==> src/rtl/vga_timing_gen_if.sv <==
// Raster timing bundle: pixel-enable from the clock logic, sync pins and
// pixel coordinates/blanking/strobes toward the monitor and renderers.
interface vga_timing_gen_if #(
   parameter int unsigned XW = 10,
   parameter int unsigned YW = 10
);
   logic          pix_en;
   logic          hSync;
   logic          vSync;
   logic          video_on;
   logic [XW-1:0] x;
   logic [YW-1:0] y;
   logic          line_start;
   logic          frame_start;

   modport master (
      input  pix_en,
      output hSync, vSync, video_on, x, y, line_start, frame_start
   );

   modport slave (
      output pix_en,
      input  hSync, vSync, video_on, x, y, line_start, frame_start
   );
endinterface

==> src/rtl/vga_timing_gen.sv <==
// Parametrised VGA raster timing generator with registered outputs decoded
// from the next-state counters, so outputs track the held position without lag.
module vga_timing_gen #(
   parameter int unsigned H_VISIBLE = 640,
   parameter int unsigned H_FP      = 16,
   parameter int unsigned H_SYNC    = 96,
   parameter int unsigned H_BP      = 48,
   parameter int unsigned V_VISIBLE = 480,
   parameter int unsigned V_FP      = 10,
   parameter int unsigned V_SYNC    = 2,
   parameter int unsigned V_BP      = 33,
   parameter logic        H_POL     = 1'b0,
   parameter logic        V_POL     = 1'b0,
   parameter int unsigned XW        = 10,
   parameter int unsigned YW        = 10
) (
   input  logic              clk_25,
   input  logic              rst_n,
   vga_timing_gen_if.master  vga
);
   localparam int unsigned H_TOTAL  = H_VISIBLE + H_FP + H_SYNC + H_BP;
   localparam int unsigned V_TOTAL  = V_VISIBLE + V_FP + V_SYNC + V_BP;
   localparam int unsigned HCW      = (H_TOTAL > 1) ? $clog2(H_TOTAL) : 1;
   localparam int unsigned VCW      = (V_TOTAL > 1) ? $clog2(V_TOTAL) : 1;
   localparam int unsigned HS_START = H_VISIBLE + H_FP;
   localparam int unsigned HS_STOP  = HS_START + H_SYNC;
   localparam int unsigned VS_START = V_VISIBLE + V_FP;
   localparam int unsigned VS_STOP  = VS_START + V_SYNC;

   if (XW < $clog2(H_VISIBLE)) begin : g_xw_chk
      $error("vga_timing_gen: XW too narrow for H_VISIBLE");
   end
   if (YW < $clog2(V_VISIBLE)) begin : g_yw_chk
      $error("vga_timing_gen: YW too narrow for V_VISIBLE");
   end

   logic [HCW-1:0] hc_q, hc_d;
   logic [VCW-1:0] vc_q, vc_d;
   logic [31:0]    hc_n, vc_n;
   logic           vis;
   logic           hsync_q, hsync_d;
   logic           vsync_q, vsync_d;
   logic           video_on_q, video_on_d;
   logic [XW-1:0]  x_q, x_d;
   logic [YW-1:0]  y_q, y_d;
   logic           line_start_q, line_start_d;
   logic           frame_start_q, frame_start_d;

   always_comb begin
      hc_d = hc_q;
      vc_d = vc_q;
      if (vga.pix_en) begin
         if (hc_q == HCW'(H_TOTAL - 1)) begin
            hc_d = '0;
            if (vc_q == VCW'(V_TOTAL - 1)) vc_d = '0;
            else                           vc_d = vc_q + VCW'(1);
         end else begin
            hc_d = hc_q + HCW'(1);
         end
      end

      hc_n = 32'(hc_d);
      vc_n = 32'(vc_d);
      vis  = (hc_n < H_VISIBLE) && (vc_n < V_VISIBLE);

      // Levels are only reloaded on enabled clocks so the reset levels
      // survive idle clocks even when the reset position lies in a sync window.
      hsync_d    = hsync_q;
      vsync_d    = vsync_q;
      video_on_d = video_on_q;
      x_d        = x_q;
      y_d        = y_q;
      if (vga.pix_en) begin
         hsync_d    = (hc_n >= HS_START && hc_n < HS_STOP) ? H_POL : ~H_POL;
         vsync_d    = (vc_n >= VS_START && vc_n < VS_STOP) ? V_POL : ~V_POL;
         video_on_d = vis;
         x_d        = vis ? XW'(hc_n) : '0;
         y_d        = vis ? YW'(vc_n) : '0;
      end

      line_start_d  = vga.pix_en && (hc_d == '0);
      frame_start_d = vga.pix_en && (hc_d == '0) && (vc_d == '0);
   end

   always_ff @(posedge clk_25 or negedge rst_n) begin
      if (!rst_n) begin
         hc_q          <= HCW'(H_TOTAL - 1);
         vc_q          <= VCW'(V_TOTAL - 1);
         hsync_q       <= ~H_POL;
         vsync_q       <= ~V_POL;
         video_on_q    <= 1'b0;
         x_q           <= '0;
         y_q           <= '0;
         line_start_q  <= 1'b0;
         frame_start_q <= 1'b0;
      end else begin
         hc_q          <= hc_d;
         vc_q          <= vc_d;
         hsync_q       <= hsync_d;
         vsync_q       <= vsync_d;
         video_on_q    <= video_on_d;
         x_q           <= x_d;
         y_q           <= y_d;
         line_start_q  <= line_start_d;
         frame_start_q <= frame_start_d;
      end
   end

   assign vga.hSync       = hsync_q;
   assign vga.vSync       = vsync_q;
   assign vga.video_on    = video_on_q;
   assign vga.x           = x_q;
   assign vga.y           = y_q;
   assign vga.line_start  = line_start_q;
   assign vga.frame_start = frame_start_q;
endmodule

==> src/flat_wrapper.sv <==
// flat-port wrapper written by rule: the top's interface ports become plain ports
module vga_timing_gen_flat 
#(
   parameter int unsigned H_VISIBLE = 640,
   parameter int unsigned H_FP      = 16,
   parameter int unsigned H_SYNC    = 96,
   parameter int unsigned H_BP      = 48,
   parameter int unsigned V_VISIBLE = 480,
   parameter int unsigned V_FP      = 10,
   parameter int unsigned V_SYNC    = 2,
   parameter int unsigned V_BP      = 33,
   parameter logic        H_POL     = 1'b0,
   parameter logic        V_POL     = 1'b0,
   parameter int unsigned XW        = 10,
   parameter int unsigned YW        = 10
)
  (clk_25, rst_n, vga_pix_en, vga_hSync, vga_vSync, vga_video_on, vga_x, vga_y, vga_line_start, vga_frame_start);
  vga_timing_gen_if #(.XW(XW), .YW(YW)) vga_i ();
  input  logic clk_25;
  input  logic rst_n;
  input wire logic [$bits(vga_i.pix_en)-1:0] vga_pix_en;
  output wire logic [$bits(vga_i.hSync)-1:0] vga_hSync;
  output wire logic [$bits(vga_i.vSync)-1:0] vga_vSync;
  output wire logic [$bits(vga_i.video_on)-1:0] vga_video_on;
  output wire logic [$bits(vga_i.x)-1:0] vga_x;
  output wire logic [$bits(vga_i.y)-1:0] vga_y;
  output wire logic [$bits(vga_i.line_start)-1:0] vga_line_start;
  output wire logic [$bits(vga_i.frame_start)-1:0] vga_frame_start;
  assign vga_i.pix_en = vga_pix_en;
  assign vga_hSync = vga_i.hSync;
  assign vga_vSync = vga_i.vSync;
  assign vga_video_on = vga_i.video_on;
  assign vga_x = vga_i.x;
  assign vga_y = vga_i.y;
  assign vga_line_start = vga_i.line_start;
  assign vga_frame_start = vga_i.frame_start;
  vga_timing_gen #(.H_VISIBLE(H_VISIBLE), .H_FP(H_FP), .H_SYNC(H_SYNC), .H_BP(H_BP), .V_VISIBLE(V_VISIBLE), .V_FP(V_FP), .V_SYNC(V_SYNC), .V_BP(V_BP), .H_POL(H_POL), .V_POL(V_POL), .XW(XW), .YW(YW)) u_core (.clk_25(clk_25), .rst_n(rst_n), .vga(vga_i));
endmodule
==> config.mk <==
export PLATFORM = asap7
export DESIGN_NAME = vga_timing_gen_flat
export DESIGN_NICKNAME = d
export VERILOG_FILES = /design/src/rtl/vga_timing_gen_if.sv /design/src/rtl/vga_timing_gen.sv /design/src/flat_wrapper.sv
export SDC_FILE = /design/constraint.sdc
export NUM_CORES = 1
export LEC_CHECK = 0
export BUFFER_PORTS_ARGS = -buffer_cell BUFx2_ASAP7_75t_R
export CORE_MARGIN = 1.5
export CORE_UTILIZATION = 45
export CORNER = BC
export CTS_BUF_LIST = BUFx8_ASAP7_75t_R
export CTS_CLUSTER_DIAMETER = 20
export DETAILED_ROUTE_END_ITERATION = 8
export PLACE_DENSITY = 0.65
export REMOVE_ABC_BUFFERS = 1
export SLEW_MARGIN = 10
export SYNTH_ARGS = -nofsm -noshare
export SYNTH_HDL_FRONTEND = slang
export SYNTH_SLANG_ARGS = --single-unit
==> constraint.sdc <==
# times in ps, capacitances in fF
create_clock -name clk_25 -period 390 [get_ports clk_25]
set_input_delay 78 -clock clk_25 [delete_from_list [all_inputs] [get_ports clk_25]]
set_output_delay 78 -clock clk_25 [all_outputs]
set_load 2 [all_outputs]
# == Yosys cells after proc, flatten, opt, wreduce, memory -nomap -nowiden ==
# Index checks and enable logic that the tools add are counted.
# totals
ff_bits,45
inputBits,3
out_inout_bits,25
wordCells,35
# op_classes
n_addsub,2
magnitude_cmp,6
eq_ne,2
muxes,9
reduce_logical,7
# ops
op,n
$mux W10,7
$add A10 B1 Y10 const B,2
$eq A10 B10 Y1 const B,2
$logic_not A10 Y1,2
$lt A10 B10 Y1 const B,2
$lt A10 B9 Y1 const B,2
$ge A10 B10 Y1 const B,1
$ge A10 B9 Y1 const B,1
$logic_and A1 B1 Y1,5
$mux W1,2

# == Depth between registers and ports, before layout ==
# Gate-level depths: netlist of the first run.
# depth
ltp_word,7
mapped_depth,9
mapped_depth_nobuf,7

# == Worst setup path before layout of the first run ==
# OpenSTA, ideal clock, no wires.
# synth_path
path_type,input -> register
start,in vga_pix_en
end,reg u_core.y_q[6] (netlist: u_core.vga.y[6])
setup_ps,14.9
arrival_time_ps,255.3
required_time_ps,375.1
path_slack_ps,119.8
path_stages,8
path_buffers,2
cell_sequence,BUFx4 INVx1 OR2x2 BUFx2 OR5x1 XOR2x2 AND3x1 AO32x1
# synth_between
elab_chain_cells,4
elab_cells_between_ends,6
cone_classes,order compare (2); mux (3); reduce/logical (1)
# synth_lines
element,line,text
"start, declared",flat_wrapper.sv:21,input wire logic [$bits(vga_i.pix_en)-1:0] vga_pix_en;
$mux W10 (*),vga_timing_gen.sv:52,if (vga.pix_en) begin
named net u_core.vc_d[6],vga_timing_gen.sv:38,"logic [VCW-1:0] vc_q, vc_d;"
$lt A10 B9 Y1,vga_timing_gen.sv:64,vis = (hc_n < H_VISIBLE) && (vc_n < V_VISIBLE);
$logic_and A1 B1 Y1,vga_timing_gen.sv:64,
$mux W10 (*),vga_timing_gen.sv:78,y_d = vis ? YW'(vc_n) : '0;
"end signal, assigned",vga_timing_gen.sv:103,y_q <= y_d;
"end, declared",vga_timing_gen.sv:45,"logic [YW-1:0] y_q, y_d;"
# Mark *: on every way through the listed nets, which the timed path passes. The rest lies on a longest branch.
# A chain may end at the register's enable or synchronous reset.

# == Worst setup path in the final report of the first run ==
# layout_path
start,reg u_core.hc_q[0]
end,reg u_core.y_q[5] (netlist: u_core.vga.y[5])
# layout_between
elab_chain_cells,6
elab_cells_between_ends,10
cone_classes,add/sub (1); order compare (2); eq/ne (1); mux (5); reduce/logical (1)
# layout_lines
element,line,text
"start, declared",vga_timing_gen.sv:37,"logic [HCW-1:0] hc_q, hc_d;"
"start signal, assigned",vga_timing_gen.sv:87,hc_q <= HCW'(H_TOTAL - 1);
$add A10 B1 Y10 or $eq A10 B10 Y1 (tied branches),"vga_timing_gen.sv:58, vga_timing_gen.sv:53",
$mux W10,vga_timing_gen.sv:53,if (hc_q == HCW'(H_TOTAL - 1)) begin
$mux W10,vga_timing_gen.sv:52,
$lt A10 B10 Y1 or $lt A10 B9 Y1 (tied branches),vga_timing_gen.sv:64,
$logic_and A1 B1 Y1,vga_timing_gen.sv:64,
$mux W10 (*),vga_timing_gen.sv:78,
# Every way passes the cells marked *; elsewhere a longest branch is shown, timed or not.

==> impl_metrics.yaml, run 1 <==
yosys:
  ys_top_cells_by_area: "DFFASRHQNx1 (45%), AO32x1 (6.4%), INVx1 (4.5%)"
  synth_top_area_share_pct: 45.5
  yosys_warnings: 1
  seq_area_frac_synth_pct: 45.5
  syn_area_um2: 36.7
  ys_ff_latch: 44
  avgSynthCellArea_um2: 0.145
  yosysUniqueCellTypes: 37
  yosysTopAreaCell: "DFFASRHQNx1"
  syn_inst: 253
power_and_ir_drop:
  comb_power_share_pct: 31.5
  p_per_area_nw_per_um2: 11700
  seqPwrFrac_pct: 41.0
  clkPwrFrac_pct: 27.5
  p_int_mw: 0.314
  finalPower_mw: 0.491
  switching_share_pct: 36.1
  p_leak_nw: 21.4
  p_switching_mw: 0.177
  vdd_ir_drop_max_mv: 2.93
sta:
  timing.slew.headroom_pct: 50.8
  setup-tns-final_ps: 0
  drv_slew: 0
  finalHoldViolations: 0
  fin_ws_ps: 106
  finalCritPeriodShare_pct: 72.9
  setup_viol: 0
  fmax_mhz: 3520
  period_minus_slack_ps: 284
  rsz0062_at_grt: "no"
  finClkSkew_ps: 2.29
  worst_pin_slew_ps: 157
die:
  num_io_pins: 28
  die-area_um2: 145
  initial_core_util_pct: 47.3
  die_w_um: 12.0
  coreArea_um2: 77.4
  rows: 32
  die_h_um: 12.0
drt:
  wl_m4_um: 67
  m2Wirelength_um: 281
  ant_nets: 0
  wirelength_um: 725
  drt-initial-drc-count: 75
  avgRoutedWirePerCell_um: 1.92
  via_count: 2568
  drc: 0
  wl_m3_um: 357
  drtPass1Iterations: 3
  vias_per_cell: 6.79
clocking:
  clock_latency_ps: 37
  clock_path_buffers: 2
  ctsResizeCount: 0
  htreeDepth: 2
  tritoncts: "done"
  clk_root_buffer_cell: "BUFx8"
  cts.clk_slew.worst_paths_ps: 12
  cts.sinks: 44
  cts_setup_buffers: 0
  cts_hold_buf: 0
  cts_buffers: 5
global_routing:
  grt_max_degree: 45
  grt_pass1_vias: 2270
  grt_usage_pct: 6.03
  grt_remaining_overflow: 0
  grt_pass1_wl_um: 1160
min_path:
  min_path_type: "flip-flop to flip-flop"
  min_path_cells: 2
finish:
  final_layout_size_suffix_gt1_share_pct: 28.0
  utilization_pct: 54.2
  antenna_cells: 0
  seq_area_um2: 16.7
  area_growth_pct: 14.6
  finish.net_count: 317
  layout_common_cells: "DFFASRHQNx1 (44), TIEHIx1 (44), INVx1 (38), BUFx2 (26), AO32x1 (20)"
  multi_input_area_um2: 16.5
  fillCellCount: 438
placement:
  post-place-ws_ps: 91.4
  port_buffers: 26
  detailed_place_hpwl_um: 509
  gp_congestion: 0.562
status:
  outcome: "completed"
critical_path:
  reg2reg_slack_ps: 106
  start_kind: "flip-flop"
  r2r_cells: 6
  crit_required_ps: 412
  crit_fanout: 13
  end_kind: "flip-flop"
  criticalPathCategory: "flip-flop to flip-flop"
  crit_arrival_ps: 307
flow_run:
  maxCapViolCount: 0
## final timing paths
kind                                 startpoint              end
max in group asynchronous                 rst_n   u_core.hc_q[9]
worst max-delay path             u_core.hc_q[0]  u_core.vga.y[5]
worst max register to register   u_core.hc_q[0]  u_core.vga.y[5]
min in group asynchronous                 rst_n   u_core.vc_q[1]
worst min register to register  u_core.vga.y[3]  u_core.vga.y[3]
worst min-delay path            u_core.vga.y[3]  u_core.vga.y[3]
## sequential cells by signal, summed over array words and instances, names as in the netlist
| name | cells |
|---|---|
| u_core.vc_q | 10 |
| u_core.vga.vSync | 1 |
| u_core.vga.y | 9 |
| u_core.vga.frame_start | 1 |
| u_core.vga.hSync | 1 |
| u_core.vga.x | 10 |
| u_core.hc_q | 10 |
| u_core.vga.video_on | 1 |
| u_core.vga.line_start | 1 |
## cells by family after synthesis
kind of cell / count (synthesis) / share of synthesized area (%)
and+or+nand+nor: 93 / 25.2
buffers and inverters: 56 / 9.34
AOI/OAI and AO/OA: 46 / 14.5
DFF: 44 / 45.5
xor gates and xnor gates: 12 / 5.25
other: 2 / 0.239
## routing by layer
metal | global-route usage [%] | vias to the layer above | part of all wire (%)
M5 | 1.67 | 0 | 2.5
M6 | 0 | 0 | 0
M2 | 14.1 | 1447 | 39
M4 | 1.68 | 25 | 9.2
M3 | 11.9 | 136 | 49
M7 | 0 | - | 0
M1 | - | 960 | -
## area by class of cell
type                    count  share of cell area [%]
clock buffers               7                    2.92
inverters                  39                    4.10
multi-input cells         151                    39.2
flip-flops and latches     44                    39.7
well taps                  64                    4.44
tie cells                  45                    4.69
repair buffers             28                    4.93
## through the flow
step | instance area [um2] | hold WS (ps) | std cells
finish | 42.0 | 46.3 | 378
CTS | 42.0 | 46.6 | 378
global route | 42.0 | 47.9 | 378
detailed placement | 40.8 | 46.4 | 371
global placement | 40.8 | 46.0 | 371
floorplan | 36.8 | 47.8 | 279
## cell usage after synthesis
cell type,count
OR4x2,2
AO21x1,6
AND5x1,3
OR3x4,1
OA22x2,1
AO33x2,1
TIEHIx1,1
AO32x1,20
OA211x2,2
NOR3x1,3
XNOR2x2,7
NAND3x1,2
AOI21x1,3
BUFx4,1
BUFx6f,6
AND3x1,13
INVx2,1
AND4x1,4
AOI211x1,1
NAND2x1,5
AND2x2,15
INVx1,38
OR3x2,1
TIELOx1,1
BUFx2,10
OA21x2,6
OAI21x1,5
OR3x1,7
XOR2x2,5
OR2x2,7
DFFASRHQNx1,44
OA31x2,1
OR5x1,6
OR2x4,2
OR4x1,12
AND2x4,1
NOR2x1,9
## power by group through the flow
stage	combinational [mW]	sequential, mW	clock [mW]
4_1_cts	0.154	0.201	0.137
5_1_grt	0.161	0.203	0.142
3_5_place_dp	0.153	0.204	0
2_1_floorplan	0.133	0.197	0
3_3_place_gp	0.153	0.204	0
6_report	0.155	0.201	0.135
## worst max-delay path, stage by stage, from the launching register on
cell	delay [ps]
DFFASRHQNx1	56
OR4x1	55
OR2x2	41
OR4x2	35
XNOR2x2	26
OA21x2	30
AO32x1	22
Note: power is estimated with default switching activity, not from simulation.
==> run 2: changes to the inputs <==
==> constraint.sdc (replaced) <==
# times in ps, capacitances in fF
create_clock -name clk_25 -period 270 [get_ports clk_25]
set_input_delay 54 -clock clk_25 [delete_from_list [all_inputs] [get_ports clk_25]]
set_output_delay 54 -clock clk_25 [all_outputs]
set_load 2 [all_outputs]
==> run 2 against run 1 <==
Compared with the run above: design area up 2.5%; count of clock-buffer cells in the layout down 2; final cell count up 4.0%; flip-flop and latch count unchanged.
==> impl_metrics.yaml, run 2 (synthesis results as in run 1) <==
sta:
  finClkSkew_ps: 2.47
  fmax_mhz: 3970
  drv_slew: 0
  timing.slew.headroom_pct: 60.5
  period_minus_slack_ps: 252
  finalHoldViolations: 0
  setup_viol: 0
  worst_pin_slew_ps: 126
  rsz0062_at_grt: "no"
  finalCritPeriodShare_pct: 93.4
  worst_hold_slack_ps: 35.4
  setup-tns-final_ps: 0
global_routing:
  grt_pass1_wl_um: 1200
  grt_usage_pct: 6.18
  grt_remaining_overflow: 0
  grt_pass1_vias: 2488
  grt_max_degree: 34
finish:
  layout_common_cells: "DFFASRHQNx1 (44), TIEHIx1 (44), INVx1 (39), BUFx2 (26), AO32x1 (20)"
  final_layout_size_suffix_gt1_share_pct: 31.0
  instances_no_fill: 393
  seq_area_um2: 16.7
  area_growth_pct: 17.5
  antenna_cells: 0
  finish.net_count: 332
  utilization_pct: 55.6
  fillCellCount: 432
  multi_input_area_um2: 16.5
drt:
  wirelength_um: 730
  wl_m4_um: 65
  wl_m3_um: 367
  ant_nets: 0
  via_count: 2615
  drt-initial-drc-count: 88
  drc: 0
  avgRoutedWirePerCell_um: 1.86
  vias_per_cell: 6.65
  drtPass1Iterations: 4
  m2Wirelength_um: 281
die:
  die_w_um: 12.0
  coreArea_um2: 77.4
  initial_core_util_pct: 47.3
  rows: 32
  die-area_um2: 145
  num_io_pins: 28
  die_h_um: 12.0
critical_path:
  r2r_cells: 6
  crit_fanout: 12
  endpoint: "u_core.vga.x[8]"
  start_kind: "flip-flop"
  crit_required_ps: 293
  end_kind: "flip-flop"
  r2r_start: "u_core.hc_q[4]"
  reg2reg_slack_ps: 18
  criticalPathCategory: "flip-flop to flip-flop"
  rr_endpoint: "u_core.vga.x[8]"
  cp-startpoint: "u_core.hc_q[4]"
  crit_arrival_ps: 275
clocking:
  tritoncts: "done"
  clock_latency_ps: 37
  cts_setup_buffers: 0
  cts_hold_buf: 0
  ctsResizeCount: 0
  clk_root_buffer_cell: "BUFx8"
  clock_path_buffers: 2
  cts_buffers: 5
  cts.sinks: 44
  cts.clk_slew.worst_paths_ps: 13
  htreeDepth: 2
power_and_ir_drop:
  p_per_area_nw_per_um2: 16400
  p_leak_nw: 22.4
  vdd_ir_drop_max_mv: 3.88
placement:
  detailed_place_hpwl_um: 552
  port_buffers: 26
  gp_congestion: 0.561
  dp_cells: 386
min_path:
  min_path_type: "input port to asynchronous set/reset pin"
status:
  outcome: "completed"
flow_run:
  maxCapViolCount: 0
-- run 2: cell count changes in the layout (fill, tap and decap cells not counted) --
cell	change
INVx2	+1
BUFx8	-2
INVx1	+1
BUFx3	+15
-- run 2: worst min path at each step --
stage	to	cells after the start
global placement	u_core.vga.x[0]	2
CTS	u_core.vc_q[1]	1
global route	u_core.vc_q[1]	1
finish	u_core.vc_q[1]	1
detailed placement	u_core.vga.y[5]	2
floorplan	u_core.hc_q[0]	0
-- run 2: metrics by stage --
step | setup WS [ps] | power (mW) | area [um2]
global placement | 25.0 | 0.541 | 42.1
CTS | 21.5 | 0.706 | 43.1
finish | 17.9 | 0.705 | 43.1
floorplan | 4.50 | 0.477 | 36.8
global route | 11.9 | 0.729 | 43.1
detailed placement | 24.0 | 0.543 | 42.1
-- run 2: area by class of cell --
type	instances	share of cell area, %
Timing Repair Buffer	43	7.85
Tie cell	45	4.57
Multi-Input combinational cell	151	38.3
Inverter	39	3.99
Sequential cell	44	38.7
Clock inverter	2	0.237
Clock buffer	5	2.03
Tap cell	64	4.33
-- run 2: critical path: stages (launching register included) --
cell and delay, ps:
DFFASRHQNx1 67, OR4x1 46, BUFx3 25, AOI211x1 17, OR3x2 26, OA21x2 30
AO32x1 23
-- run 2: layer usage --
metal | share of wire [%] | up-vias | track usage (%)
M4 | 8.9 | 23 | 1.84
M6 | 0 | 0 | 0
M2 | 38 | 1462 | 14.2
M1 | - | 990 | -
M5 | 2.1 | 0 | 1.42
M7 | 0 | - | 0
M3 | 50 | 140 | 12.5
-- run 2: power by group --
| group | switching (mW) | internal [mW] |
|---|---|---|
| registers | 0.0354 | 0.228 |
| logic | 0.148 | 0.130 |
| clock network | 0.0779 | 0.0861 |
| total | 0.261 | 0.444 |
